`src/rtl/regfile_debug_dumper.sv`:
```
// Register file debug dumper: walks every register on the display read port
// and sends one "A:DDDD\r\n" line per register over a UART 8N1 transmitter.
module regfile_debug_dumper #(
    parameter int unsigned p_data_width    = 16,
    parameter int unsigned p_address_width = 3,
    parameter int unsigned p_clks_per_bit  = 868
) (
    input  logic                       i_w_clk,
    input  logic                       i_w_rst_n,
    input  logic                       i_w_start,
    output logic [p_address_width-1:0] o_w_disp_address,
    input  logic [p_data_width-1:0]    i_w_disp_data,
    output logic                       o_w_tx,
    output logic                       o_w_busy,
    output logic                       o_w_done
);

    // Hex digits per value, padded snapshot width, characters per line
    localparam int unsigned c_digits     = (p_data_width + 3) / 4;
    localparam int unsigned c_pad_width  = 4 * c_digits;
    localparam int unsigned c_chars      = c_digits + 4;
    localparam int unsigned c_clk_width  = $clog2(p_clks_per_bit);
    localparam int unsigned c_char_width = $clog2(c_chars);

    typedef enum logic [2:0] {
        S_IDLE,
        S_ADDR,
        S_CAPTURE,
        S_SEND,
        S_FIN
    } state_t;

    state_t                     state_q, state_d;
    logic                       tx_q, tx_d;
    logic                       busy_q, busy_d;
    logic                       done_q, done_d;
    logic [p_address_width-1:0] addr_q, addr_d;
    logic [c_pad_width-1:0]     shift_q, shift_d;
    logic [c_clk_width-1:0]     clk_cnt_q, clk_cnt_d;
    logic [3:0]                 bit_idx_q, bit_idx_d;
    logic [c_char_width-1:0]    char_idx_q, char_idx_d;

    logic [1:0]                 rst_sync;
    logic                       rst_n_int;
    logic                       is_data_char_c;
    logic [7:0]                 cur_char_c;
    logic [9:0]                 frame_c;

    // Nibble to uppercase ASCII hex digit
    function automatic logic [7:0] hex_ascii(input logic [3:0] nibble);
        if (nibble < 4'd10) begin
            return 8'h30 + {4'h0, nibble};
        end
        return 8'h37 + {4'h0, nibble};
    endfunction

    // Reset synchronizer: asserts immediately, releases two clocks later
    always_ff @(posedge i_w_clk or negedge i_w_rst_n) begin
        if (!i_w_rst_n) begin
            rst_sync <= 2'b00;
        end else begin
            rst_sync <= {rst_sync[0], 1'b1};
        end
    end

    assign rst_n_int = rst_sync[1];

    // Character currently on the line, selected by position within the line
    always_comb begin
        is_data_char_c = (char_idx_q >= c_char_width'(2)) &&
                         (char_idx_q <= c_char_width'(c_digits + 1));
        if (char_idx_q == c_char_width'(0)) begin
            cur_char_c = hex_ascii(4'(addr_q));
        end else if (char_idx_q == c_char_width'(1)) begin
            cur_char_c = 8'h3A;
        end else if (is_data_char_c) begin
            cur_char_c = hex_ascii(shift_q[c_pad_width-1 -: 4]);
        end else if (char_idx_q == c_char_width'(c_digits + 2)) begin
            cur_char_c = 8'h0D;
        end else begin
            cur_char_c = 8'h0A;
        end
        frame_c = {1'b1, cur_char_c, 1'b0};
    end

    // State and registered outputs
    always_ff @(posedge i_w_clk or negedge rst_n_int) begin
        if (!rst_n_int) begin
            state_q    <= S_IDLE;
            tx_q       <= 1'b1;
            busy_q     <= 1'b0;
            done_q     <= 1'b0;
            addr_q     <= '0;
            shift_q    <= '0;
            clk_cnt_q  <= '0;
            bit_idx_q  <= '0;
            char_idx_q <= '0;
        end else begin
            state_q    <= state_d;
            tx_q       <= tx_d;
            busy_q     <= busy_d;
            done_q     <= done_d;
            addr_q     <= addr_d;
            shift_q    <= shift_d;
            clk_cnt_q  <= clk_cnt_d;
            bit_idx_q  <= bit_idx_d;
            char_idx_q <= char_idx_d;
        end
    end

    // Next state and next output values
    always_comb begin
        state_d    = state_q;
        tx_d       = tx_q;
        busy_d     = busy_q;
        done_d     = 1'b0;
        addr_d     = addr_q;
        shift_d    = shift_q;
        clk_cnt_d  = clk_cnt_q;
        bit_idx_d  = bit_idx_q;
        char_idx_d = char_idx_q;

        case (state_q)
            S_IDLE: begin
                tx_d   = 1'b1;
                busy_d = 1'b0;
                if (i_w_start) begin
                    state_d = S_ADDR;
                    busy_d  = 1'b1;
                    addr_d  = '0;
                end
            end

            S_ADDR: begin
                state_d = S_CAPTURE;
            end

            S_CAPTURE: begin
                shift_d    = c_pad_width'(i_w_disp_data);
                char_idx_d = '0;
                bit_idx_d  = '0;
                clk_cnt_d  = '0;
                tx_d       = 1'b0;
                state_d    = S_SEND;
            end

            S_SEND: begin
                if (clk_cnt_q == c_clk_width'(p_clks_per_bit - 1)) begin
                    clk_cnt_d = '0;
                    if (bit_idx_q == 4'd9) begin
                        // Stop bit finished: next char, next register, or end
                        if (is_data_char_c) begin
                            shift_d = shift_q << 4;
                        end
                        if (char_idx_q != c_char_width'(c_chars - 1)) begin
                            char_idx_d = char_idx_q + c_char_width'(1);
                            bit_idx_d  = '0;
                            tx_d       = 1'b0;
                        end else if (addr_q != {p_address_width{1'b1}}) begin
                            addr_d  = addr_q + p_address_width'(1);
                            tx_d    = 1'b1;
                            state_d = S_ADDR;
                        end else begin
                            tx_d    = 1'b1;
                            busy_d  = 1'b0;
                            done_d  = 1'b1;
                            state_d = S_FIN;
                        end
                    end else begin
                        bit_idx_d = bit_idx_q + 4'd1;
                        tx_d      = frame_c[bit_idx_q + 4'd1];
                    end
                end else begin
                    clk_cnt_d = clk_cnt_q + c_clk_width'(1);
                end
            end

            S_FIN: begin
                state_d = S_IDLE;
            end

            default: begin
                state_d = S_IDLE;
            end
        endcase
    end

    assign o_w_disp_address = addr_q;
    assign o_w_tx           = tx_q;
    assign o_w_busy         = busy_q;
    assign o_w_done         = done_q;

endmodule

```
`config.mk`:
```
export PLATFORM = ihp-sg13g2
export DESIGN_NAME = regfile_debug_dumper
export DESIGN_NICKNAME = d
export VERILOG_FILES = /design/src/rtl/regfile_debug_dumper.sv
export SDC_FILE = /design/constraint.sdc
export NUM_CORES = 1
export LEC_CHECK = 0
export BUFFER_PORTS_ARGS = -buffer_cell sg13g2_buf_2
export CAP_MARGIN = 5
export CORE_MARGIN = 22
export CORE_UTILIZATION = 45
export DETAILED_ROUTE_END_ITERATION = 6
export PLACE_DENSITY_LB_ADDON = 0.12
export SLEW_MARGIN = 40
export SYNTH_ARGS = -nofsm -noshare
export SYNTH_HDL_FRONTEND = slang
export SYNTH_SLANG_ARGS = --single-unit
```
`constraint.sdc`:
```
create_clock -name i_w_clk -period 1.7 [get_ports i_w_clk]
set_clock_uncertainty 0.05 [all_clocks]
set_input_delay 0.34 -clock i_w_clk [delete_from_list [all_inputs] [get_ports i_w_clk]]
set_output_delay 0.34 -clock i_w_clk [all_outputs]
set_load 0.05 [all_outputs]
```
# Word level (Yosys, flattened, before mapping)
# Index checks and enable logic that the tools add are counted.
# Widths: inputs -> output; s select.
totals:
  register_bits: 44
  inputBits: 19
  out_inout_bits: 6
op_classes:
  n_addsub: 7
  n_lt_le_gt_ge: 4
  n_eq_ne: 18
  mux: 53
  reduce_logical: 13
op_table:
  columns: ["operator", "count"]
  rows:
  - ["$mux 16", 3]
  - ["$mux 3", 14]
  - ["$mux 8", 5]
  - ["$pmux 16 s2", 1]
  - ["$pmux 10 s2", 1]
  - ["$mux 1", 18]
  - ["$ne 2x2->1 const B", 8]
  - ["$add 6x4->7 const A", 2]
  - ["$mux 4", 3]
  - ["$pmux 3 s2", 2]
  - ["$pmux 3 s4", 1]
  - ["$reduce_and 4->1", 3]
  - ["$add 10x1->10 const B", 1]
  - ["$eq 10x10->1 const B", 1]
  - ["$mux 10", 1]
  - ["$ne 3x3->1 const B", 3]
  - ["$pmux 4 s2", 1]
  - ["$add 6x3->7 const A", 1]
  - ["$add 3x1->3 const B", 2]
  - ["$eq 3x1->1 const B", 2]
  - ["$eq 3x2->1 const B", 2]
  - ["$logic_not 3->1", 2]
  - ["$reduce_and 6->1", 1]
  - ["$lt 4x5->1 const B", 1]
  - ["other kinds (15)", 16]

# Longest topological paths before layout
depth:
  depth_word: 14
  depth_mapped: 8
  ltp_nobuf: 6

# Worst setup path before layout
# OpenSTA, ideal clock, no wires.
synth_timing:
  path_type: "register to register"
  start: "register clk_cnt_q[0]"
  end: "register addr_q[1] (netlist: o_w_disp_address[1])"
  setup_time_ns: 0.139
  arrival_time_ns: 1.062
  path_slack_ns: 0.449
  path_stages_with_launch: 8
  synth_period_minus_slack_ns: 1.251
  path_cell_list: "dfrbpq_1 > nand3b_1 > nor4_2 > buf_4 > and3_2 > nand3_1 > nor3_1 > a221oi_1"
synth_via:
  elab_chain_len: 3
synth_rtl:
  columns: ["element", "line_no", "source"]
  rows:
  - ["start: declaration", "39", "logic [c_clk_width-1:0] clk_cnt_q, clk_cnt_d;"]
  - ["start signal: assignment", "105", "clk_cnt_q <= clk_cnt_d;"]
  - ["$eq 10x10->1", "148", "if (clk_cnt_q == c_clk_width'(p_clks_per_bit - 1)) begin"]
  - ["$ne 2x2->1 (no line)", null, null]
  - ["$reduce_and 6->1 (no line)", null, null]
  - ["end signal: assignment", "103", "addr_q <= addr_d;"]
  - ["end: declaration", "37", "logic [p_address_width-1:0] addr_q, addr_d;"]
# No other way between the ends.
# A chain may end at the register's enable or synchronous reset.

# Worst setup path after layout
# Ends and elaborated chain as after synthesis.

==> flow_summary.toml <==
[power]
comb_power_share_pct = 1.5
clockPowerShare_pct = 24.5
p_switching_uw = 257.3
powerDensity_nw_per_um2 = 363.9
vdd_drop_max_mv = 4.091
swShare_pct = 14.24
p_leak_nw = 328.2
seqPwrFrac_pct = 74.0
p_int_mw = 1.550

[synthesis]
synth_top_area_share_pct = 47.03
netlist_instances = 283
synth.most_common_cell = "dfrbpq_1"
syn_area_sq_um = 4583
seq_area_frac_synth_pct = 47.03
ys_warn_count = 1
synth.distinct_cells = 32
synth_seq_cells = 44
synth_flop_cell = "dfrbpq_1"
synth_area_per_cell_sq_um = 16.19
synth.top_cells.by_count = "44 x dfrbpq_1, 26 x nand2_1, 25 x mux2_1, 24 x nor2_1, 24 x o21ai_1"
synth_area_leader_cell = "dfrbpq_1"
synthTopCellsByArea = "dfrbpq_1 47%, mux2_1 9.9%, o21ai_1 4.8%, nand2_1 4.1%, nor2_1 3.8%"
synth_nets = 302

[critical_path]
r2r-end = "o_w_disp_address[1]$_DFFE_PN0P_"
r2r_start = "clk_cnt_q[0]$_DFFE_PN0P_"
path_max_fanout = 7
worstPathArrival_ns = 1.47
crit_family = "simple AND/OR/NAND/NOR gates"
start_kind = "flip-flop"
crit_type = "flip-flop to flip-flop"
critPathCaptureType = "flip-flop"
r2r_slack_ns = 0.28
cp.buffers_inverters = 1
crit_slowest_cell = "dfrbpq_1"
max_stage_delay_ns = 0.25
crit_required_ns = 1.75
crit_chain = "nand3b_1 -> nor4_2 -> buf_1 -> and3_2 -> nand3_1 -> nor3_1 -> a221oi_1"
r2r_cells = 7

[route]
drt-initial-drc-count = 69
vias = 2050
metal4WireLength_microns = 157
vias_per_cell = 6.288
drc_errors = 0
drt_pass1_iterations = 4
wl_metal2_mm = 4.360
ant_nets = 0
wl_metal3_mm = 3.166
wl_per_cell_microns = 23.57
routed_wl_mm = 7.684

[timing]
setup_viol = 0
period_minus_slack_ns = 1.418
max-slew-margin-rel_pct = 89.65
tns_ns = 0
fmaxAchievable_ghz = 0.7052
tightest_slew_ns = 0.2595
hold_viol_final = 0
maxSlewViolCount = 0
timing.final.crit_share_pct = 83.41
rsz0062_at_grt = "no"
fanout_violations = 0

[finish]
drive_above_1_share_pct = 11.96
finalNetCount = 343
final_util_pct = 50.13
diodes = 0
area_growth_pct = 8.353
fillers = 593

[clocking]
path_clk_slew_ns = 0.05
postCtsHoldBufs = 0
numCtsBuffers = 9
tritoncts = "done"
cts_setup_buffers = 0
ctsResizeCount = 0
cts_root_buf = "buf_4"
cts.path.max_buffers = 2
clock_sinks = 44
insertion_delay_ns = 0.23
htreeDepth = 3

[global_route]
grt_max_degree = 9
grt.overflow.total = 0
grt_pass1_vias = 2047
track_usage_pct = 5.190
grt_pass1_wl_mm = 12.43
grt_antenna_before_repair = 0

[floorplan]
die_area_sq_um = 21000
num_io_pins = 25
coreArea_sq_um = 9907
fp-row-count = 26
die_x_microns = 144.9
die_y_microns = 144.9
n_tap_cell = 0
start_util_pct = 46.26

[status]
status = "complete, no violations"

[min_path]
worstHoldStart = "rst_sync[0]$_DFF_PN0_"
hold_depth = 0
hp-class = "flip-flop to flip-flop"
hold_end = "rst_sync[1]$_DFF_PN0_"

[placed_design]
port_buffers = 24
gp_congestion = 0.4718
hpwl_mm = 5.850

[flow_run]
maxCapViolations = 0
-- flip-flops by register name, indices dropped and copies added (netlist names) --
signal,count
o_w_tx,1
char_idx_q,3
clk_cnt_q,10
o_w_disp_address,3
state_q,3
bit_idx_q,4
shift_q,16
o_w_done,1
rst_sync,2
o_w_busy,1
-- power groups by stage --
stage / sequential, mW / combinational (mW) / clock, mW
3_3_place_gp: 1.35 / 0.0285 / 0
2_1_floorplan: 1.36 / 0.000470 / 0
6_report: 1.34 / 0.0279 / 0.442
4_1_cts: 1.34 / 0.0285 / 0.457
3_5_place_dp: 1.35 / 0.0285 / 0
5_1_grt: 1.34 / 0.0305 / 0.492
-- worst max path at each step --
stage                                          from                              end  cells past startpoint
after global placement    char_idx_q[1]$_DFFE_PN0P_          shift_q[13]$_DFFE_PN0P_                      5
after global routing       clk_cnt_q[0]$_DFFE_PN0P_  o_w_disp_address[1]$_DFFE_PN0P_                      7
final                      clk_cnt_q[0]$_DFFE_PN0P_  o_w_disp_address[1]$_DFFE_PN0P_                      7
after floorplan            clk_cnt_q[0]$_DFFE_PN0P_  o_w_disp_address[1]$_DFFE_PN0P_                      7
after CTS                  clk_cnt_q[0]$_DFFE_PN0P_  o_w_disp_address[1]$_DFFE_PN0P_                      7
after detailed placement   clk_cnt_q[0]$_DFFE_PN0P_  o_w_disp_address[1]$_DFFE_PN0P_                      7
-- cells by family after synthesis --
logic type / synth area share [%]
AOI/OAI and AO/OA: 13.73
xor gates and xnor gates: 1.584
buffers and inverters: 4.870
DFF: 47.03
muxes: 9.898
other: 0.1584
and+or+nand+nor: 22.73
-- cells in the final DEF, fill, tap and decap left out, drive strengths merged --
cell type / synthesis / final
nand2: 26 / 26
a21o: 8 / 8
or2: 5 / 5
o21ai: 24 / 24
a221oi: 1 / 1
and2: 6 / 6
nor2b: 6 / 6
dfrbpq: 44 / 44
nand3: 11 / 11
nand4: 1 / 1
and4: 2 / 2
a21oi: 20 / 20
mux2: 25 / 25
inv: 11 / 15
nor2: 24 / 24
nand3b: 3 / 3
xnor2: 1 / 1
a22oi: 10 / 10
nand2b: 9 / 9
buf: 18 / 57
nor4: 5 / 5
tiehi: 1 / 1
xor2: 4 / 4
nor3: 13 / 13
or3: 2 / 2
and3: 3 / 3
-- metal layers --
metal / part of all wire [%] / global-route usage [%] / vias up
Metal4: 2.0 / 0 / 0
Metal2: 57 / 14.10 / 917
Metal1: - / - / 1099
Metal3: 41 / 7.491 / 34
Metal5: 0 / 0 / -
-- through the flow --
step / hold slack (ns) / setup WS [ns] / cell area (sq um) / total power [mW] / std cells
4_1_cts: 0.1598 / 0.2910 / 4966 / 1.822 / 326
6_report: 0.1582 / 0.2820 / 4966 / 1.807 / 326
2_1_floorplan: 0.1336 / 0.4488 / 4583 / 1.362 / 283
3_3_place_gp: 0.1388 / 0.3407 / 4814 / 1.383 / 313
5_1_grt: 0.1642 / 0.1249 / 4966 / 1.858 / 326
3_5_place_dp: 0.1431 / 0.2917 / 4814 / 1.383 / 313
-- layout make-up --
cell class,count,area (sq um),area share (%)
clock buffers,9,130.6,2.631
clock inverters,4,21.77,0.4384
inverters,11,59.88,1.206
multi-input cells,209,2197,44.25
flip-flops and latches,44,2156,43.41
tie cells,1,7.258,0.1461
repair buffers,48,393.7,7.928
Power figures use the tool's default switching activity.
